[src/rtl/nonce_sched_pkg.sv]
// ============================================================================
// Module      : nonce_sched_pkg
// Description : Shared types, widths and chunk-end helper for nonce_scheduler.
// Revision    : 1.0 - initial release
// ============================================================================
`default_nettype none

package nonce_sched_pkg;

    localparam int NONCE_W = 32;

    typedef enum logic [1:0] {
        ST_IDLE      = 2'd0,
        ST_DISPATCH  = 2'd1,
        ST_EXHAUSTED = 2'd2
    } sched_state_t;

    // Chunk end clamped to the job limit; the 33-bit sum keeps the carry out
    // of 0xFFFFFFFF visible so the top chunk saturates instead of wrapping.
    function automatic logic [NONCE_W-1:0] chunk_end_sat(
        input logic [NONCE_W-1:0] start,
        input logic [NONCE_W-1:0] limit,
        input int unsigned        log2
    );
        logic [NONCE_W:0] sum;
        sum = {1'b0, start} + ((NONCE_W+1)'(1) << log2) - (NONCE_W+1)'(1);
        if (sum > {1'b0, limit}) begin
            return limit;
        end
        return sum[NONCE_W-1:0];
    endfunction

endpackage

`default_nettype wire

[src/rtl/rr_arbiter.sv]
// ============================================================================
// Module      : rr_arbiter
// Description : Round-robin arbiter; priority resumes just after last winner.
// Revision    : 1.0 - initial release
// ============================================================================
`default_nettype none

module rr_arbiter #(
    parameter int N = 4
) (
    input  logic         clk,
    input  logic         rst,
    input  logic [N-1:0] req,
    input  logic         advance,
    output logic [N-1:0] grant
);

    // r_mask marks positions strictly above the last winner; all-zero means
    // the pointer has wrapped and plain lowest-index priority applies.
    logic [N-1:0] r_mask;
    logic [N-1:0] w_masked;
    logic [N-1:0] w_pick_src;
    logic [N-1:0] w_above;

    assign w_masked   = req & r_mask;
    assign w_pick_src = (|w_masked) ? w_masked : req;
    assign grant      = w_pick_src & (~w_pick_src + N'(1));
    assign w_above    = ~(grant | (grant - N'(1)));

    always_ff @(posedge clk) begin
        if (rst) begin
            r_mask <= '1;
        end else if (advance && (|grant)) begin
            r_mask <= w_above;
        end
    end

endmodule

`default_nettype wire

[src/rtl/nonce_scheduler.sv]
// ============================================================================
// Module      : nonce_scheduler
// Description : Splits a job nonce range into chunks for hashing cores and
//               funnels found golden nonces into rate-limited ticket pulses.
// Revision    : 1.0 - initial release
// ============================================================================
`default_nettype none

module nonce_scheduler
    import nonce_sched_pkg::*;
#(
    parameter int NUM_CORES  = 4,
    parameter int CHUNK_LOG2 = 16,
    parameter int TICKET_GAP = 8
) (
    input  logic                           hash_clk,
    input  logic                           rst,
    input  logic                           new_work,
    input  logic [NONCE_W-1:0]             nonce_min,
    input  logic [NONCE_W-1:0]             nonce_max,
    input  logic [NUM_CORES-1:0]           core_req,
    output logic [NUM_CORES-1:0]           core_grant,
    output logic [NONCE_W-1:0]             chunk_start,
    output logic [NONCE_W-1:0]             chunk_end,
    input  logic [NUM_CORES-1:0]           core_found,
    input  logic [NONCE_W*NUM_CORES-1:0]   core_nonce,
    output logic [NUM_CORES-1:0]           core_found_ack,
    output logic                           new_golden_ticket,
    output logic [NONCE_W-1:0]             golden_nonce,
    output logic                           need_work
);

    localparam int c_GAP_W = $clog2(TICKET_GAP + 1);

    sched_state_t            r_state;
    sched_state_t            w_state_nxt;
    logic [NONCE_W-1:0]      r_next_nonce;
    logic [NONCE_W-1:0]      r_end_nonce;
    logic [NONCE_W-1:0]      w_chunk_end;
    logic                    w_grant_en;
    logic [NUM_CORES-1:0]    w_rr_grant;

    logic [c_GAP_W-1:0]      r_gap;
    logic                    r_ticket;
    logic [NONCE_W-1:0]      r_golden;
    logic                    w_ack_en;
    logic                    w_ack_any;
    logic [NUM_CORES-1:0]    w_found_grant;
    logic [NONCE_W-1:0]      w_lane_nonce [NUM_CORES];
    logic [NONCE_W-1:0]      w_sel_nonce;

    assign w_chunk_end = chunk_end_sat(r_next_nonce, r_end_nonce, CHUNK_LOG2);

    // ------------------------------------------------------------------
    // Chunk dispatch FSM
    // ------------------------------------------------------------------
    always_ff @(posedge hash_clk) begin
        if (rst) begin
            r_state <= ST_IDLE;
        end else begin
            r_state <= w_state_nxt;
        end
    end

    always_comb begin
        w_state_nxt = r_state;
        w_grant_en  = 1'b0;
        if (new_work) begin
            w_state_nxt = (nonce_min > nonce_max) ? ST_EXHAUSTED : ST_DISPATCH;
        end else begin
            case (r_state)
                ST_DISPATCH: begin
                    if (|core_req) begin
                        w_grant_en = !rst;
                        if (w_chunk_end == r_end_nonce) begin
                            w_state_nxt = ST_EXHAUSTED;
                        end
                    end
                end
                ST_IDLE, ST_EXHAUSTED: w_state_nxt = r_state;
                default:               w_state_nxt = ST_IDLE;
            endcase
        end
    end

    assign core_grant  = w_grant_en ? w_rr_grant    : '0;
    assign chunk_start = w_grant_en ? r_next_nonce  : '0;
    assign chunk_end   = w_grant_en ? w_chunk_end   : '0;
    assign need_work   = (r_state != ST_DISPATCH);

    always_ff @(posedge hash_clk) begin
        if (rst) begin
            r_next_nonce <= '0;
            r_end_nonce  <= '0;
        end else if (new_work) begin
            r_next_nonce <= nonce_min;
            r_end_nonce  <= nonce_max;
        end else if (w_grant_en) begin
            r_next_nonce <= w_chunk_end + NONCE_W'(1);
        end
    end

    rr_arbiter #(
        .N       (NUM_CORES)
    ) u_chunk_arb (
        .clk     (hash_clk),
        .rst     (rst),
        .req     (core_req),
        .advance (w_grant_en),
        .grant   (w_rr_grant)
    );

    // ------------------------------------------------------------------
    // Golden ticket path
    // ------------------------------------------------------------------
    // Blocking during the ticket cycle keeps a second ack from slipping in
    // before the gap counter is loaded.
    assign w_ack_en       = !rst && (r_gap == '0) && !r_ticket;
    assign core_found_ack = w_ack_en ? w_found_grant : '0;
    assign w_ack_any      = |core_found_ack;

    rr_arbiter #(
        .N       (NUM_CORES)
    ) u_ticket_arb (
        .clk     (hash_clk),
        .rst     (rst),
        .req     (core_found),
        .advance (w_ack_en),
        .grant   (w_found_grant)
    );

    generate
        for (genvar g = 0; g < NUM_CORES; g++) begin : g_nonce_lane
            assign w_lane_nonce[g] = {NONCE_W{core_found_ack[g]}}
                                   & core_nonce[g*NONCE_W +: NONCE_W];
        end
    endgenerate

    always_comb begin
        w_sel_nonce = '0;
        for (int i = 0; i < NUM_CORES; i++) begin
            w_sel_nonce = w_sel_nonce | w_lane_nonce[i];
        end
    end

    always_ff @(posedge hash_clk) begin
        if (rst) begin
            r_ticket <= 1'b0;
            r_golden <= '0;
            r_gap    <= '0;
        end else begin
            r_ticket <= w_ack_any;
            if (w_ack_any) begin
                r_golden <= w_sel_nonce;
            end
            if (r_ticket) begin
                r_gap <= c_GAP_W'(TICKET_GAP);
            end else if (r_gap != '0) begin
                r_gap <= r_gap - c_GAP_W'(1);
            end
        end
    end

    assign new_golden_ticket = r_ticket;
    assign golden_nonce      = r_golden;

endmodule

`default_nettype wire

[config.mk]
export PLATFORM = ihp-sg13g2
export DESIGN_NAME = nonce_scheduler
export DESIGN_NICKNAME = d
export VERILOG_FILES = /design/src/rtl/nonce_sched_pkg.sv /design/src/rtl/rr_arbiter.sv /design/src/rtl/nonce_scheduler.sv
export SDC_FILE = /design/constraint.sdc
export NUM_CORES = 1
export LEC_CHECK = 0
export ABC_AREA = 1
export BUFFER_PORTS_ARGS = -buffer_cell sg13g2_buf_2
export CORE_MARGIN = 25
export CORE_UTILIZATION = 53
export CTS_CLUSTER_SIZE = 4
export DETAILED_ROUTE_END_ITERATION = 6
export PLACE_DENSITY = 0.8
export SLEW_MARGIN = 20
export SYNTH_ARGS = -nofsm -noshare
export SYNTH_HDL_FRONTEND = slang
export SYNTH_SLANG_ARGS = --single-unit
[constraint.sdc]
create_clock -name hash_clk -period 5.42 [get_ports hash_clk]
set_input_delay 1.084 -clock hash_clk [delete_from_list [all_inputs] [get_ports hash_clk]]
set_output_delay 1.084 -clock hash_clk [all_outputs]
set_load 0.03 [all_outputs]
[ihp-sg13g2_excerpts/config.mk]
# Excerpt of ihp-sg13g2/config.mk
# A value set with ?= is a default, which the design's own settings replace.
export DONT_USE_CELLS += \
sg13g2_lgcp_1 \
sg13g2_sighold \
sg13g2_slgcp_1 \
sg13g2_dfrbp_2
export IO_PLACER_V ?= Metal2
export IO_PLACER_H ?= Metal3
export MIN_ROUTING_LAYER    ?= Metal2
export MAX_ROUTING_LAYER    ?= Metal5
[ihp-sg13g2_excerpts/tech.lef]
# Excerpt of ihp-sg13g2/lef/sg13g2_tech.lef
LAYER Metal2
  TYPE ROUTING ;
  DIRECTION VERTICAL ;
  PITCH 0.48 ;
  WIDTH 0.20 ;
END Metal2
LAYER Metal3
  TYPE ROUTING ;
  DIRECTION HORIZONTAL ;
  PITCH 0.42 ;
  WIDTH 0.20 ;
END Metal3
LAYER Metal4
  TYPE ROUTING ;
  DIRECTION VERTICAL ;
  PITCH 0.48 ;
  WIDTH 0.20 ;
END Metal4
LAYER Metal5
  TYPE ROUTING ;
  DIRECTION HORIZONTAL ;
  PITCH 0.42 ;
  WIDTH 0.20 ;
END Metal5
# Excerpt of ihp-sg13g2/lef/sg13g2_stdcell.lef
SITE CoreSite
  CLASS CORE ;
  SIZE 0.48 BY 3.78 ;
END CoreSite
[ihp-sg13g2_excerpts/setRC.tcl]
# Excerpt of ihp-sg13g2/setRC.tcl
# kohm/um and pF/um, for estimates until the routed wires are extracted.
set_layer_rc -layer Metal2 -resistance 2.53519E-03 -capacitance 1.69121E-04
set_layer_rc -layer Metal3 -resistance 1.54329E-03 -capacitance 1.82832E-04
set_layer_rc -layer Metal4 -resistance 6.31424E-04 -capacitance 1.66454E-04
set_layer_rc -layer Metal5 -resistance 6.84051E-04 -capacitance 8.57431E-05
set_wire_rc -signal -resistance 2.07259E-03 -capacitance 1.73072E-04
set_wire_rc -clock -resistance 2.48603E-03 -capacitance 1.44812E-04
[ihp-sg13g2_excerpts/cells.lib]
/* Parts of the Liberty data used for synthesis and timing (excerpt, values as in the source).
   Cells: for some kinds of gate, the type with the most instances after synthesis of run 1. It also
   covers part of the worst setup path after synthesis of run 1. Delay tables are given for some
   arcs of that path, cut to the rows and columns near its slews and loads. Other cells, attributes
   and tables are omitted. */
/* ihp-sg13g2/lib/sg13g2_stdcell_typ_1p20V_25C.lib */
library (sg13g2_stdcell_typ_1p20V_25C) {
  delay_model : table_lookup;
  capacitive_load_unit (1,pf);
  leakage_power_unit : "1pW";
  time_unit : "1ns";
  voltage_unit : "1V";
  input_threshold_pct_fall : 50;
  input_threshold_pct_rise : 50;
  nom_temperature : 25;
  nom_voltage : 1.2;
  output_threshold_pct_fall : 50;
  output_threshold_pct_rise : 50;
  slew_lower_threshold_pct_fall : 20;
  slew_lower_threshold_pct_rise : 20;
  slew_upper_threshold_pct_fall : 80;
  slew_upper_threshold_pct_rise : 80;
  operating_conditions (sg13g2_stdcell_typ_1p20V_25C) {
    process : 1;
    temperature : 25;
    voltage : 1.2;
  }
  lu_table_template (TIMING_DELAY_7x7ds1) {
    variable_1 : input_net_transition;
    variable_2 : total_output_net_capacitance;
  }
  cell (sg13g2_a21oi_1) {
    area : 9.072;
    cell_leakage_power : 114.477;
    pin (Y) {
      direction : "output";
      function : "!((A1*A2)+B1)";
      timing () {
        related_pin : "A1";
        timing_sense : negative_unate;
        timing_type : combinational;
        cell_rise (TIMING_DELAY_7x7ds1) {
          index_1 ("0.0186, 0.0966, 0.174");
          index_2 ("0.001, 0.0234");
          values ( \
            "0.0469102, 0.178703", \
            "0.0726478, 0.211162", \
            "0.0867366, 0.238452" \
          );
        }
      }
    }
    pin (A1) {
      direction : "input";
      capacitance : 0.00301392;
    }
    pin (A2) {
      direction : "input";
      capacitance : 0.00304949;
    }
    pin (B1) {
      direction : "input";
      capacitance : 0.00287829;
    }
  }
  cell (sg13g2_buf_4) {
    area : 14.5152;
    pin (X) {
      direction : "output";
      function : "A";
      timing () {
        related_pin : "A";
        timing_sense : positive_unate;
        timing_type : combinational;
        cell_rise (TIMING_DELAY_7x7ds1) {
          index_1 ("0.0186, 0.0966, 0.174");
          index_2 ("0.001, 0.0936");
          values ( \
            "0.0708627, 0.146472", \
            "0.112562, 0.189354", \
            "0.142069, 0.221334" \
          );
        }
        cell_fall (TIMING_DELAY_7x7ds1) {
          index_1 ("0.0186, 0.0966, 0.174");
          index_2 ("0.001, 0.0936");
          values ( \
            "0.0624446, 0.126646", \
            "0.0998451, 0.165055", \
            "0.124525, 0.191821" \
          );
        }
      }
    }
    pin (A) {
      direction : "input";
      capacitance : 0.00370215;
    }
  }
  cell (sg13g2_dfrbpq_1) {
    area : 48.9888;
    pin (Q) {
      direction : "output";
      function : "IQ";
      timing () {
        related_pin : "CLK";
        timing_sense : non_unate;
        timing_type : rising_edge;
        cell_rise (TIMING_DELAY_7x7ds1) {
          index_1 ("0.0186, 0.0966");
          index_2 ("0.001, 0.0234");
          values ( \
            "0.156312, 0.221556", \
            "0.193883, 0.259702" \
          );
        }
      }
    }
    pin (CLK) {
      direction : "input";
      capacitance : 0.00276968;
    }
    pin (D) {
      direction : "input";
      capacitance : 0.00141962;
    }
    pin (RESET_B) {
      direction : "input";
      capacitance : 0.00508666;
    }
    ff (IQ,IQN) {
      clear : "RESET_B'";
      clocked_on : "CLK";
      next_state : "D";
    }
  }
  cell (sg13g2_inv_1) {
    area : 5.4432;
    cell_leakage_power : 63.0032;
    pin (Y) {
      direction : "output";
      function : "!(A)";
    }
    pin (A) {
      direction : "input";
      capacitance : 0.00286745;
    }
  }
  cell (sg13g2_nand2_1) {
    area : 7.2576;
    cell_leakage_power : 81.2456;
    pin (Y) {
      direction : "output";
      function : "!(A*B)";
    }
    pin (A) {
      direction : "input";
      capacitance : 0.00288593;
    }
    pin (B) {
      direction : "input";
      capacitance : 0.00297812;
    }
  }
  cell (sg13g2_nand3_1) {
    area : 9.072;
    pin (Y) {
      direction : "output";
      function : "!(A*B*C)";
      timing () {
        related_pin : "A";
        timing_sense : negative_unate;
        timing_type : combinational;
        cell_rise (TIMING_DELAY_7x7ds1) {
          index_1 ("0.0186, 0.0966, 0.174");
          index_2 ("0.001, 0.0234, 0.039");
          values ( \
            "0.0256186, 0.0893872, 0.132626", \
            "0.0492942, 0.132368, 0.176997", \
            "0.0610425, 0.166523, 0.216295" \
          );
        }
        cell_fall (TIMING_DELAY_7x7ds1) {
          index_1 ("0.0186, 0.0966, 0.174, 0.3294");
          index_2 ("0.001, 0.0234, 0.039");
          values ( \
            "0.0439296, 0.180243, 0.273306", \
            "0.0694206, 0.217081, 0.310674", \
            "0.0856332, 0.252329, 0.347774", \
            "0.108146, 0.311207, 0.416124" \
          );
        }
      }
    }
    pin (A) {
      direction : "input";
      capacitance : 0.00287977;
    }
    pin (B) {
      direction : "input";
      capacitance : 0.00300949;
    }
    pin (C) {
      direction : "input";
      capacitance : 0.00297917;
    }
  }
  cell (sg13g2_nor2_1) {
    area : 7.2576;
    cell_leakage_power : 82.9235;
    pin (Y) {
      direction : "output";
      function : "!(A+B)";
    }
    pin (A) {
      direction : "input";
      capacitance : 0.00304068;
    }
    pin (B) {
      direction : "input";
      capacitance : 0.00291906;
    }
  }
  cell (sg13g2_nor3_2) {
    area : 16.3296;
    pin (Y) {
      direction : "output";
      function : "!(A+B+C)";
      timing () {
        related_pin : "C";
        timing_sense : negative_unate;
        timing_type : combinational;
        cell_rise (TIMING_DELAY_7x7ds1) {
          index_1 ("0.0186, 0.0966, 0.174, 0.3294");
          index_2 ("0.001, 0.0468");
          values ( \
            "0.0462979, 0.253526", \
            "0.0695274, 0.282839", \
            "0.0837911, 0.313448", \
            "0.103388, 0.372808" \
          );
        }
      }
    }
    pin (A) {
      direction : "input";
      capacitance : 0.00575969;
    }
    pin (B) {
      direction : "input";
      capacitance : 0.0057518;
    }
    pin (C) {
      direction : "input";
      capacitance : 0.00557185;
    }
  }
  cell (sg13g2_o21ai_1) {
    area : 9.072;
    cell_leakage_power : 126.64;
    pin (Y) {
      direction : "output";
      function : "!((A1+A2)*B1)";
    }
    pin (A1) {
      direction : "input";
      capacitance : 0.00337155;
    }
    pin (A2) {
      direction : "input";
      capacitance : 0.0033406;
    }
    pin (B1) {
      direction : "input";
      capacitance : 0.00320963;
    }
  }
}
Yosys cells after proc, flatten, opt, wreduce, memory -nomap -nowiden
Index checks and enable logic that the tools add are counted.
{"block": "op_classes", "n_bitwise": 17, "eq_ne": 7, "add_sub_neg": 8, "order_cmp": 2, "mux": 21, "reduce_logical": 20}
{"operator": "$mux 32", "count": 6}
{"operator": "$and 32x32->32", "count": 4}
{"operator": "$or 32x32->32", "count": 3}
{"operator": "$add 32x17->33 const B", "count": 1}
{"operator": "$gt 33x32->1", "count": 1}
{"operator": "$sub 33x1->33 const B", "count": 1}
{"operator": "$add 32x1->32 const B", "count": 1}
{"operator": "$eq 32x32->1", "count": 1}
{"operator": "$gt 32x32->1", "count": 1}
{"operator": "$mux 4", "count": 6}
{"operator": "$reduce_or 4->1", "count": 6}
{"operator": "$and 4x4->4", "count": 4}
{"operator": "$not 4->4", "count": 4}
{"operator": "$sub 4x1->4 const B", "count": 3}
{"operator": "$add 4x1->4 const B", "count": 2}
{"operator": "$mux 2", "count": 4}
{"operator": "$or 4x4->4", "count": 2}
{"operator": "$ne 3x3->1 const B", "count": 2}
{"operator": "$logic_and 1x1->1", "count": 4}
{"operator": "$logic_not 4->1", "count": 1}
{"operator": "$mux 1", "count": 4}
{"operator": "$pmux 2 s2", "count": 1}
{"operator": "$reduce_bool 2->1", "count": 2}
{"operator": "$reduce_bool 4->1", "count": 1}
{"operator": "8 further kinds", "count": 10}
{"block": "totals", "wordCells": 84, "input_bits": 203, "out_inout_bits": 106, "regBits": 111}

Logic depth before layout (Yosys ltp)
Gate-level depths: netlist of run 1.
{"block": "logic_depth", "ltp_word": 11, "depth_mapped": 47}

Modules after synthesis
Synthesis of run 1 repeated with hierarchy kept, for this count alone.
{"block": "hier_totals", "cells_unflattened": 1277, "area_unflattened_um2": 15309.4}
{"module": "nonce_scheduler", "n_inst": 1, "area_per_inst_um2": 14293.4, "cells_per_inst": 1193}
{"module": "rr_arbiter", "n_inst": 2, "area_per_inst_um2": 508.0, "cells_per_inst": 42}

Least setup slack after synthesis of run 1
No wires, ideal clock.
{"block": "synth_timing", "path_type": "reg2reg", "startpoint": "reg r_next_nonce[0]", "endpoint": "reg r_next_nonce[28]", "arrival_time_ns": 3.902, "slack_ns": 1.395, "n_path_buf": 8, "period_less_slack_ns": 4.025, "path_stages_with_launch": 40, "cell_sequence": "dfrbpq_1 > buf_8 > nor2_2 > nand4_1 > nor2_2 > nand3_1 > buf_4 > nand4_1 > nor3_2 > nand3_1 > buf_4 > nor2_2 > nand3_1 > o21ai_1 > nand3_1 > o21ai_1 > nor2b_1 > nor2b_1 > (+4 left out) > nand4_1 > buf_4 > nor3_2 > nand4_1 > buf_4 > nor3_2 > nand4_1 > buf_4 > nor3_2 > nand4_1 > buf_4 > nor3_2 > nand4_1 > nor3_2 > nand2_1 > nand2_1 > nand3_1 > a21oi_1"}
{"block": "synth_between", "elab_chain_cells": 8}
{"element": "start, declared", "line_no": "nonce_scheduler.sv:37", "rtl": "logic [NONCE_W-1:0] r_next_nonce;"}
{"element": "start signal, assigned", "line_no": "nonce_scheduler.sv:96", "rtl": "r_next_nonce <= nonce_min;"}
{"element": "start signal, assigned", "line_no": "nonce_scheduler.sv:99", "rtl": "r_next_nonce <= w_chunk_end + NONCE_W'(1);"}
{"element": "$add 32x17->33 *", "line_no": "nonce_sched_pkg.sv:26", "rtl": "sum = {1'b0, start} + ((NONCE_W+1)'(1) << log2) - (NONCE_W+1)'(1);"}
{"element": "$sub 33x1->33 *", "line_no": "nonce_sched_pkg.sv:26"}
{"element": "$gt 33x32->1", "line_no": "nonce_sched_pkg.sv:27", "rtl": "if (sum > {1'b0, limit}) begin"}
{"element": "$mux 1", "line_no": "nonce_sched_pkg.sv:27"}
{"element": "$mux 32 *", "line_no": "nonce_sched_pkg.sv:30", "rtl": "return sum[NONCE_W-1:0];"}
{"element": "$add 32x1->32 *", "line_no": "nonce_scheduler.sv:99"}
{"element": "$mux 32 *", "line_no": "nonce_scheduler.sv:98", "rtl": "end else if (w_grant_en) begin"}
{"element": "$mux 32 *", "line_no": "nonce_scheduler.sv:95", "rtl": "end else if (new_work) begin"}
Every way passes the cells marked *; elsewhere a longest branch is shown, timed or not. The select of a mux whose other input is x is not followed.
A chain may end at the register's enable or synchronous reset.

Final worst setup path of run 1
Ends and elaborated chain as after synthesis.

Use of the excerpt's cells after synthesis of run 1
{"cell": "nand2_1", "count": 171, "total_area_um2": 1241.0}
{"cell": "inv_1", "count": 166, "total_area_um2": 903.6}
{"cell": "nor2_1", "count": 142, "total_area_um2": 1030.6}
{"cell": "o21ai_1", "count": 125, "total_area_um2": 1134.0}
{"cell": "a21oi_1", "count": 123, "total_area_um2": 1115.9}
{"cell": "dfrbpq_1", "count": 111, "total_area_um2": 5437.8}
{"cell": "nand3_1", "count": 60, "total_area_um2": 544.3}
{"cell": "buf_4", "count": 9, "total_area_um2": 130.6}
{"cell": "nor3_2", "count": 8, "total_area_um2": 130.6}
{"cell": "other types (21)", "count": 315, "total_area_um2": 3427.8}
{"cell": "all cells", "count": 1230, "total_area_um2": 15096.2}

Cell delays on the worst setup path before layout of run 1
No wires, ideal clock.
{"block": "synth_path_start", "path_type": "reg2reg", "launch_clock_arrival_ns": 0.0000}
{"cell": "dfrbpq_1", "arc": "CLK to Q", "edges": "rise to rise", "input_transition_ns": 0.0000, "fanout": 1, "output_load_pF": 0.0087, "cell_delay_ns": 0.1698}
{"cell": "buf_8", "arc": "A to X", "edges": "rise to rise", "input_transition_ns": 0.0467, "fanout": 6, "output_load_pF": 0.0239, "cell_delay_ns": 0.0785}
{"cell": "nor2_2", "arc": "A to Y", "edges": "rise to fall", "input_transition_ns": 0.0267, "fanout": 4, "output_load_pF": 0.0135, "cell_delay_ns": 0.0423}
{"cell": "nand4_1", "arc": "A to Y", "edges": "fall to rise", "input_transition_ns": 0.0391, "fanout": 4, "output_load_pF": 0.0175, "cell_delay_ns": 0.0842}
{"cell": "nor2_2", "arc": "B to Y", "edges": "rise to fall", "input_transition_ns": 0.0969, "fanout": 5, "output_load_pF": 0.0142, "cell_delay_ns": 0.0672}
{"cell": "nand3_1", "arc": "A to Y", "edges": "fall to rise", "input_transition_ns": 0.0468, "fanout": 1, "output_load_pF": 0.0039, "cell_delay_ns": 0.0432}
{"cell": "buf_4", "arc": "A to X", "edges": "rise to rise", "input_transition_ns": 0.0376, "fanout": 5, "output_load_pF": 0.0170, "cell_delay_ns": 0.0941}
{"cell": "nand4_1", "arc": "A to Y", "edges": "rise to fall", "input_transition_ns": 0.0350, "fanout": 4, "output_load_pF": 0.0140, "cell_delay_ns": 0.1675}
{"cell": "nor3_2", "arc": "C to Y", "edges": "fall to rise", "input_transition_ns": 0.1888, "fanout": 4, "output_load_pF": 0.0166, "cell_delay_ns": 0.1652}
{"cell": "nand3_1", "arc": "A to Y", "edges": "rise to fall", "input_transition_ns": 0.1590, "fanout": 1, "output_load_pF": 0.0036, "cell_delay_ns": 0.1010}
{"cell": "buf_4", "arc": "A to X", "edges": "fall to fall", "input_transition_ns": 0.0777, "fanout": 5, "output_load_pF": 0.0172, "cell_delay_ns": 0.1021}
{"cell": "nor2_2", "arc": "B to Y", "edges": "fall to rise", "input_transition_ns": 0.0301, "fanout": 2, "output_load_pF": 0.0058, "cell_delay_ns": 0.0493}
{"cell": "(+16 left out)"}
{"cell": "nand4_1", "arc": "A to Y", "edges": "rise to fall", "input_transition_ns": 0.0833, "fanout": 1, "output_load_pF": 0.0036, "cell_delay_ns": 0.0999}
{"cell": "buf_4", "arc": "A to X", "edges": "fall to fall", "input_transition_ns": 0.0861, "fanout": 5, "output_load_pF": 0.0173, "cell_delay_ns": 0.1063}
{"cell": "nor3_2", "arc": "C to Y", "edges": "fall to rise", "input_transition_ns": 0.0304, "fanout": 2, "output_load_pF": 0.0058, "cell_delay_ns": 0.0717}
{"cell": "nand4_1", "arc": "A to Y", "edges": "rise to fall", "input_transition_ns": 0.0781, "fanout": 1, "output_load_pF": 0.0036, "cell_delay_ns": 0.0981}
{"cell": "buf_4", "arc": "A to X", "edges": "fall to fall", "input_transition_ns": 0.0854, "fanout": 5, "output_load_pF": 0.0173, "cell_delay_ns": 0.1060}
{"cell": "nor3_2", "arc": "C to Y", "edges": "fall to rise", "input_transition_ns": 0.0304, "fanout": 3, "output_load_pF": 0.0088, "cell_delay_ns": 0.0850}
{"cell": "nand4_1", "arc": "A to Y", "edges": "rise to fall", "input_transition_ns": 0.1005, "fanout": 4, "output_load_pF": 0.0140, "cell_delay_ns": 0.1923}
{"cell": "nor3_2", "arc": "C to Y", "edges": "fall to rise", "input_transition_ns": 0.1914, "fanout": 6, "output_load_pF": 0.0197, "cell_delay_ns": 0.1817}
{"cell": "nand2_1", "arc": "A to Y", "edges": "rise to fall", "input_transition_ns": 0.1770, "fanout": 2, "output_load_pF": 0.0058, "cell_delay_ns": 0.0950}
{"cell": "nand2_1", "arc": "A to Y", "edges": "fall to rise", "input_transition_ns": 0.0718, "fanout": 1, "output_load_pF": 0.0029, "cell_delay_ns": 0.0438}
{"cell": "nand3_1", "arc": "A to Y", "edges": "rise to fall", "input_transition_ns": 0.0395, "fanout": 1, "output_load_pF": 0.0030, "cell_delay_ns": 0.0635}
{"cell": "a21oi_1", "arc": "A1 to Y", "edges": "fall to rise", "input_transition_ns": 0.0536, "fanout": 1, "output_load_pF": 0.0014, "cell_delay_ns": 0.0609}
{"block": "synth_path_end", "arrival_time_ns": 3.9020, "t_required_ns": 5.2968, "slack_ns": 1.3948}

==> results of run 1 <==
[worst reg2reg max path, delay by kind of cell, from the launching register on]
family                 cells  stage delay (ns)
flip-flops                 1             0.25
AND/OR/NAND/NOR           33             3.52
AO/OA/AOI/OAI              2             0.27
buffers and inverters      7             0.86
[logic make-up after synthesis]
| group | count (synthesis) | share of synthesized area, % |
|---|---|---|
| simple gates | 478 | 25.9 |
| compound gates | 383 | 25.7 |
| buf+inv | 241 | 10.8 |
| flops | 111 | 36.0 |
| xor+xnor | 16 | 1.54 |
| other cells | 1 | 0.0481 |
[Yosys cell counts (all sizes together)]
cell           n  area share, %
nor3          22            1.7
tiehi          1          0.048
a221oi        35            3.4
xor2           2           0.19
a22oi         85            6.1
nor4           3           0.22
a21oi        125            7.6
nand2        176            8.6
nor2         146            7.1
o21ai        125            7.5
nand4         16            1.2
xnor2         14            1.3
dlygate4sd2    1          0.096
nand3         60            3.6
nand2b        19            1.1
inv          168            6.1
dfrbpq       111             36
and2           7           0.42
and3           4           0.34
buf           72            4.7
a21o          13            1.1
nor2b         20            1.2
nand3b         5           0.42
[stage by stage]
step           cells  hold WS (ns)  cell area (sq um)  power, mW
6_report        1698         0.289              19500       2.97
4_1_cts         1678         0.293              19300       2.96
3_3_place_gp    1660         0.278              18600       2.27
2_1_floorplan   1340         0.270              15900       1.98
3_5_place_dp    1660         0.284              18600       2.28
5_1_grt         1698         0.308              19500       3.11
[worst paths after layout]
| kind | start | to | slack (ns) |
|---|---|---|---|
| worst max-delay path | r_next_nonce[0] | r_next_nonce[28] | 0.42 |
| worst min-delay path | u_chunk_arb.r_mask[3] | u_chunk_arb.r_mask[3] | 0.29 |
| worst max register to register | r_next_nonce[0] | r_next_nonce[28] | 0.42 |
| worst min register to register | u_chunk_arb.r_mask[3] | u_chunk_arb.r_mask[3] | 0.29 |
[power by group through the flow]
| stage | Clock (mW) | Sequential, mW | Combinational [mW] |
|---|---|---|---|
| 2_1_floorplan | 0 | 1.50 | 0.477 |
| 3_3_place_gp | 0 | 1.40 | 0.863 |
| 3_5_place_dp | 0 | 1.41 | 0.870 |
| 4_1_cts | 0.685 | 1.40 | 0.876 |
| 5_1_grt | 0.713 | 1.42 | 0.978 |
| 6_report | 0.675 | 1.40 | 0.897 |
[layer usage]
layer,global-route usage (%),vias to the layer above
Metal5,0,-
Metal4,0.184,2
Metal3,20.7,319
Metal2,27.2,4521
Metal1,-,5079
[cell type report]
cell class                      count  share of cell area (%)
Multi-Input combinational cell    877                    41.1
Sequential cell                   111                    27.9
Timing Repair Buffer              413                    18.3
Inverter                          168                    4.71
Tie cell                          111                    4.13
Clock buffer                       17                    3.84
Clock inverter                      1                  0.0279
[flip-flops by register name, indices dropped and copies added, names as in the netlist]
register and flops:
golden_nonce 32, r_gap 4, new_golden_ticket 1, u_ticket_arb.r_mask 4, u_chunk_arb.r_mask 4, r_state 2, r_end_nonce 32, r_next_nonce 32
[timing repair]
action                     in CTS  in global routing
hold buffers                    0                  0
setup buffers                   0                 20
setup endpoints to repair       0                 10
==> impl_metrics.csv, run 1 <==
group,metric,value,unit
route,drt-initial-drc-count,597,
worst_setup_path,end_kind,"flop",
grt,grt_pass1_vias,9757,
worst_setup_path,cp_max_fo,8,
route,wl,44100,um
power_and_ir_drop,p_per_area,152,nW/um^2
timing,finClkSkew,0.00483,ns
grt,track_usage,11.8,%
worst_hold_path,min_delay_path_depth,2,
worst_setup_path,worstRegToRegCells,42,
power_and_ir_drop,p_seq_share,47.2,%
die,num_rows,44,
timing,period_share,92.3,%
clock_network,clock_sinks,111,
clock_network,cts_buffers,17,
clock_network,cts_tree,"built",
layout,multiInputGateArea,8020,sq um
layout,final-seq-area,5440,sq um
logic_synthesis,synthDistinctLibCells,30,
clock_network,root_buffer,"buf_8",
route,drtAntennaViolNets,0,
clock_network,cts_resized,0,
status,violations,"max-fanout violations",
power_and_ir_drop,p_sw_share,30.1,%
worst_setup_path,timing.critical_path.slowest_cell_delay,0.25,ns
logic_synthesis,yosysSeqAreaShare,36.0,%
clock_network,clk_pin_slew_worst_paths,0.03,ns
timing,fin_ws,0.417,ns
die,io_pins,309,
route,wl_metal4,1900,um
timing,setup_viol,0,
logic_synthesis,synth.yosys.warnings,1,
layout,drive_gt1_share,20.7,%
worst_setup_path,crit_slowest_cell,"dfrbpq_1",
die,start_util,54.0,%
layout,area_growth,29.2,%
power_and_ir_drop,p_int,2.08,mW
grt,grt_pass1_wl,65300,um
die,die-area,47900,sq um
layout,num-fill-cells,1466,
die,die_h,219,um
route,vias,9921,
timing,slew_headroom,83.3,%
grt,overflow,0,
grt,grt_max_degree,17,
route,metal3_length,21500,um
worst_setup_path,path_delay_family,"simple AND/OR/NAND/NOR gates",
route,routed.top_layer,"Metal5",
placed_design,io_buffer_count,308,
timing,final_hold_viol_count,0,
route,wl_metal2,20600,um
route,first_pass_iters,5,
timing,fmax,0.200,GHz
clock_network,cts_htree_levels,4,
clock_network,ctsLongestPathBuffers,2,
worst_setup_path,worst-path-buf-inv,7,
worst_setup_path,worstPathRequired,5.59,ns
placed_design,place_congestion,0.632,
layout,fin_nets,1902,
power_and_ir_drop,p_sw,0.896,mW
power_and_ir_drop,pwr-share-clk,22.7,%
layout,diodes,0,
worst_hold_path,hp-class,"reg -> reg",
power_and_ir_drop,pwr-share-comb,30.2,%
route,wire_per_inst,25.9,um
power_and_ir_drop,p_leak,625,nW
die,nWellTaps,0,
layout,final_common_cell,"buf_2",
route,viasPerCell,5.84,
timing,worst_pin_slew,0.419,ns
worst_setup_path,path_class,"reg -> reg",
worst_setup_path,path_depth,42,
die,die_w,219,um
grt,antenna_found_initial,0,
worst_setup_path,cp-start-kind,"flop",
timing,period_needed,5.00,ns
timing,tns,0,ns
worst_setup_path,cp.arrival,5.18,ns
timing,drv_fanout,1,
placed_design,dp_slack,0.133,ns
logic_synthesis,synth-seq-cells,111,
die,core,27900,sq um
clock_network,worst_skew_pair.late_latency,0.30,ns
power_and_ir_drop,peakVddDrop,0.00412,V
logic_synthesis,netlist_area,15100,sq um
status,outcome,"finished with violations",
logic_synthesis,syn-instance-count,1230,
timing,slew_viol_final,0,
layout,final_util,69.8,%
route,drc,0,
layout,final_cell_mix,"buf_2, nand2_1, inv_1",
logic_synthesis,avgSynthCellArea,12.3,sq um
placed_design,hpwl,37500,um
flow_run,maxCapViolCount,0,
worst_setup_path,path_common_cell,"nand2_1",
Power figures use the tool's default switching activity.
==> inputs of run 2 (changes only) <==
--- a/config.mk
+++ b/config.mk
@@ -12,6 +12,7 @@
 export CTS_CLUSTER_SIZE = 4
 export DETAILED_ROUTE_END_ITERATION = 6
 export PLACE_DENSITY = 0.8
+export REMOVE_ABC_BUFFERS = 1
 export SLEW_MARGIN = 20
 export SYNTH_ARGS = -nofsm -noshare
 export SYNTH_HDL_FRONTEND = slang
==> impl_metrics.csv, run 2 (same netlist as run 1, synthesis figures left out) <==
group,metric,value,unit
timing,period_needed,5.06,ns
power_and_ir_drop,peakVddDrop,0.00462,V
layout,final_util,69.7,%
worst_hold_path,hp-class,"reg -> reg",
timing,worst_pin_slew,0.388,ns
layout,final-seq-area,5440,sq um
layout,multiInputGateArea,8020,sq um
route,wl,44700,um
worst_setup_path,worstPathRequired,5.59,ns
clock_network,worst_skew_pair.late_latency,0.30,ns
worst_setup_path,reg2reg_slack,0.36,ns
clock_network,cts_buffers,17,
timing,slew_headroom,84.5,%
route,vias,9996,
worst_setup_path,critical_path.reg2reg.endpoint,"r_next_nonce[29]",
die,start_util,54.0,%
layout,diodes,0,
layout,num-fill-cells,1493,
timing,final_hold_viol_count,0,
clock_network,cts_hold_buf,0,
grt,gr-max-usage-layer,"Metal2",
placed_design,hpwl,38000,um
timing,whs,0.294,ns
layout,fin_nets,1896,
route,wire_per_inst,26.4,um
grt,track_usage,12.0,%
grt,grtUsagemetal2,26.6,%
timing,fmax,0.198,GHz
placed_design,place_congestion,0.645,
clock_network,ctsLongestPathBuffers,2,
grt,grt_max_degree,17,
worst_hold_path,min_delay_path_depth,2,
route,first_pass_iters,5,
grt,use_metal3,21.5,%
worst_setup_path,rr_startpoint,"r_next_nonce[0]",
die,nWellTaps,0,
clock_network,cts_htree_levels,4,
route,viasPerCell,5.91,
die,core,27900,sq um
worst_setup_path,cp_max_fo,7,
route,drt-initial-drc-count,667,
status,outcome,"finished with violations",
clock_network,cts_setup_buffers,0,
timing,finClkSkew,0.00507,ns
route,drc,0,
layout,area_growth,29.0,%
worst_setup_path,timing.critical_path.slowest_cell_delay,0.25,ns
die,die_h,219,um
worst_setup_path,cp-start-kind,"flop",
timing,slew_viol_final,0,
grt,grt_pass1_vias,9923,
timing,setup_viol,0,
power_and_ir_drop,p_leak,623,nW
grt,antenna_found_initial,0,
timing,period_share,93.3,%
layout,final_cell_mix,"buf_2, nand2_1, inv_1",
grt,metal4_usage,0.294,%
clock_network,clock_sinks,111,
timing,drv_fanout,1,
clock_network,cts_tree,"built",
die,num_rows,44,
clock_network,root_buffer,"buf_8",
die,die_w,219,um
layout,final_common_cell,"buf_2",
worst_hold_path,min-delay-start,"u_chunk_arb.r_mask[3]",
grt,grt_pass1_wl,66100,um
worst_setup_path,path_class,"reg -> reg",
worst_setup_path,end_kind,"flop",
worst_setup_path,path_common_cell,"nand4_1",
placed_design,io_buffer_count,308,
die,die-area,47900,sq um
status,violations,"max-fanout violations",
worst_setup_path,worstRegToRegCells,38,
layout,drive_gt1_share,20.7,%
flow_run,maxCapViolCount,0,
grt,overflow,0,
power_and_ir_drop,p_per_area,153,nW/um^2
worst_setup_path,crit_slowest_cell,"dfrbpq_1",
clock_network,clk_pin_slew_worst_paths,0.03,ns
route,drtAntennaViolNets,0,
worst_setup_path,cp.arrival,5.23,ns
die,io_pins,309,
worst_hold_path,worstHoldEndpoint,"u_chunk_arb.r_mask[3]",
clock_network,cts_resized,0,
## run 2: worst max-delay path by stage
stage / from / end / slack [ns] / cells past startpoint
after global routing: r_next_nonce[0] / r_next_nonce[30] / -0.05 / 40
after global placement: r_next_nonce[0] / r_next_nonce[29] / 0.45 / 36
after floorplan: r_next_nonce[0] / r_next_nonce[28] / 0.65 / 31
after detailed placement: r_next_nonce[0] / r_next_nonce[28] / 0.24 / 34
after CTS: r_next_nonce[0] / r_next_nonce[28] / 0.22 / 34
final: r_next_nonce[0] / r_next_nonce[29] / 0.36 / 38
## run 2: power breakdown
part,internal (mW),switching (mW),total (mW)
logic,0.301,0.592,0.893
clock network,0.443,0.236,0.679
registers,1.33,0.0723,1.40
## run 2: layout make-up
cell class                      count  share of cell area, %
Inverter                          168                   4.71
Tie cell                          111                   4.14
Multi-Input combinational cell    877                   41.2
Timing Repair Buffer              407                   18.2
Clock inverter                      1                 0.0279
Sequential cell                   111                   27.9
Clock buffer                       17                   3.85
## run 2: worst max-delay path: cells and delay by family, from the launching register on
family / cells / cell delay (ns)
buffers and inverters: 8 / 1.01
AOI/OAI and AO/OA: 3 / 0.30
DFF: 1 / 0.25
and+or+nand+nor: 27 / 3.32
## run 2: stage by stage
step / std cells / instance area (sq um) / setup slack (ns) / total power, mW / setup TNS, ns
after floorplan: 1267 / 15200 / 0.648 / 1.94 / 0
after global placement: 1664 / 18600 / 0.449 / 2.27 / 0
after detailed placement: 1664 / 18600 / 0.239 / 2.29 / 0
after CTS: 1682 / 19400 / 0.221 / 2.97 / 0
after global routing: 1692 / 19500 / -0.0455 / 3.11 / -0.118
final: 1692 / 19500 / 0.365 / 2.97 / 0
## run 2: metal layers
| layer | vias up | routed length [um] |
|---|---|---|
| Metal5 | - | 14 |
| Metal3 | 373 | 22700 |
| Metal2 | 4552 | 19900 |
| Metal4 | 4 | 2130 |
| Metal1 | 5067 | - |
==> inputs of run 3 (changes only) <==
--- a/config.mk
+++ b/config.mk
@@ -7,6 +7,7 @@
 export LEC_CHECK = 0
 export ABC_AREA = 1
 export BUFFER_PORTS_ARGS = -buffer_cell sg13g2_buf_2
+export CORE_ASPECT_RATIO = 0.7
 export CORE_MARGIN = 25
 export CORE_UTILIZATION = 53
 export CTS_CLUSTER_SIZE = 4
==> impl_metrics.csv, run 3 (same netlist as run 1, synthesis figures left out) <==
group,metric,value,unit
grt,track_usage,12.5,%
route,first_pass_iters,5,
route,viasPerCell,5.92,
clock_network,clk_pin_slew_worst_paths,0.03,ns
worst_hold_path,min_delay_path_depth,2,
timing,drv_fanout,1,
route,vias,10089,
layout,drive_gt1_share,20.7,%
worst_setup_path,end_kind,"flop",
grt,overflow,0,
placed_design,dp_slack,-0.00525,ns
route,wl_metal2,24600,um
worst_setup_path,path_common_cell,"nand4_1",
timing,setup_viol,0,
die,io_pins,309,
timing,period_needed,4.98,ns
grt,antenna_found_initial,0,
worst_setup_path,timing.critical_path.slowest_cell_delay,0.26,ns
worst_setup_path,path_class,"reg -> reg",
placed_design,hpwl,40100,um
layout,num-fill-cells,1475,
die,nWellTaps,0,
layout,final_cell_mix,"buf_2, nand2_1, inv_1",
route,metal3_length,20400,um
clock_network,cts_buffers,17,
worst_setup_path,worstPathRequired,5.59,ns
layout,area_growth,29.5,%
layout,diodes,0,
power_and_ir_drop,peakVddDrop,0.00481,V
clock_network,worst_skew_pair.late_latency,0.30,ns
worst_setup_path,cp_max_fo,8,
route,wl_metal4,1970,um
timing,slew_headroom,86.0,%
status,violations,"max-fanout violations",
clock_network,clock_sinks,111,
grt,grt_max_degree,17,
route,drt-initial-drc-count,719,
timing,period_share,91.8,%
die,die-area,48100,sq um
route,drtAntennaViolNets,0,
timing,slew_viol_final,0,
worst_hold_path,hp-class,"reg -> reg",
timing,finClkSkew,0.00569,ns
timing,final_hold_viol_count,0,
timing,fmax,0.201,GHz
die,core,27400,sq um
layout,final_common_cell,"buf_2",
layout,final_util,71.4,%
timing,worst_pin_slew,0.351,ns
die,die_h,191,um
power_and_ir_drop,p_per_area,153,nW/um^2
worst_setup_path,cp.arrival,5.15,ns
power_and_ir_drop,p_leak,577,nW
status,outcome,"finished with violations",
clock_network,cts_htree_levels,4,
clock_network,cts_tree,"built",
timing,fin_ws,0.442,ns
clock_network,cts_hold_buf,0,
route,wire_per_inst,27.6,um
grt,grt_pass1_vias,9873,
grt,grt_pass1_wl,69200,um
worst_setup_path,cp-start-kind,"flop",
flow_run,maxCapViolCount,0,
worst_setup_path,crit_slowest_cell,"nand4_1",
route,wl,47000,um
die,start_util,55.2,%
timing,tns,0,ns
worst_setup_path,worstRegToRegCells,36,
route,drc,0,
die,die_w,252,um
clock_network,ctsLongestPathBuffers,2,
die,num_rows,36,
placed_design,io_buffer_count,308,
clock_network,root_buffer,"buf_8",
layout,fin_nets,1907,
placed_design,place_congestion,0.527,
[run 3: cell count changes in the layout (fill, tap and decap cells not counted)]
| cell | delta |
|---|---|
| buf_2 | +4 |
| buf_4 | -2 |
| buf_1 | +9 |
[run 3: path summary, 6_finish.rpt]
| kind | start | end | slack, ns |
|---|---|---|---|
| max | r_next_nonce[0] | r_next_nonce[28] | 0.44 |
| min | u_chunk_arb.r_mask[3] | u_chunk_arb.r_mask[3] | 0.30 |
| max reg2reg | r_next_nonce[0] | r_next_nonce[28] | 0.44 |
| min reg2reg | u_chunk_arb.r_mask[3] | u_chunk_arb.r_mask[3] | 0.30 |
[run 3: stage by stage]
| step | instance area, sq um | hold WS (ns) | std cells | power [mW] |
|---|---|---|---|---|
| finish | 19600 | 0.301 | 1703 | 3.00 |
| global route | 19600 | 0.317 | 1703 | 3.13 |
| detailed placement | 18600 | 0.293 | 1665 | 2.30 |
| CTS | 19400 | 0.303 | 1685 | 2.98 |
| global placement | 18600 | 0.286 | 1665 | 2.28 |
| floorplan | 15200 | 0.270 | 1267 | 1.94 |
[run 3: routing by layer]
| metal | GRT usage, % | vias to the layer above | part of all wire [%] |
|---|---|---|---|
| Metal5 | 0 | - | 0.017 |
| Metal4 | 0 | 2 | 4.2 |
| Metal3 | 19.9 | 367 | 43 |
| Metal2 | 31.2 | 4628 | 52 |
| Metal1 | - | 5092 | - |
[run 3: area by class of cell]
cell class	instances	area [sq um]	share of cell area (%)
Sequential cell	111	5440	27.8
Clock inverter	1	5.44	0.0278
Inverter	168	918	4.70
Clock buffer	17	749	3.83
Multi-Input combinational cell	877	8020	41.0
Tie cell	111	806	4.12
Timing Repair Buffer	418	3620	18.5
[run 3: critical path, delay by kind of cell, from the launching register on]
| family | cells | cell delay, ns |
|---|---|---|
| buffers and inverters | 5 | 0.57 |
| DFF | 1 | 0.25 |
| and+or+nand+nor | 27 | 3.42 |
| AOI/OAI and AO/OA | 4 | 0.56 |
[run 3: repair_timing]
| action | 4_1_cts | 5_1_grt |
|---|---|---|
| gates resized for setup | 0 | 2 |
| pin swaps | 1 | 11 |
| setup buffers | 2 | 18 |
| setup endpoints to repair | 5 | 9 |
[run 3: power by group]
group | total [mW] | internal (mW) | switching, mW
Sequential | 1.40 | 1.33 | 0.0721
Combinational | 0.912 | 0.305 | 0.607
Clock | 0.681 | 0.443 | 0.238
Total | 3.00 | 2.08 | 0.917
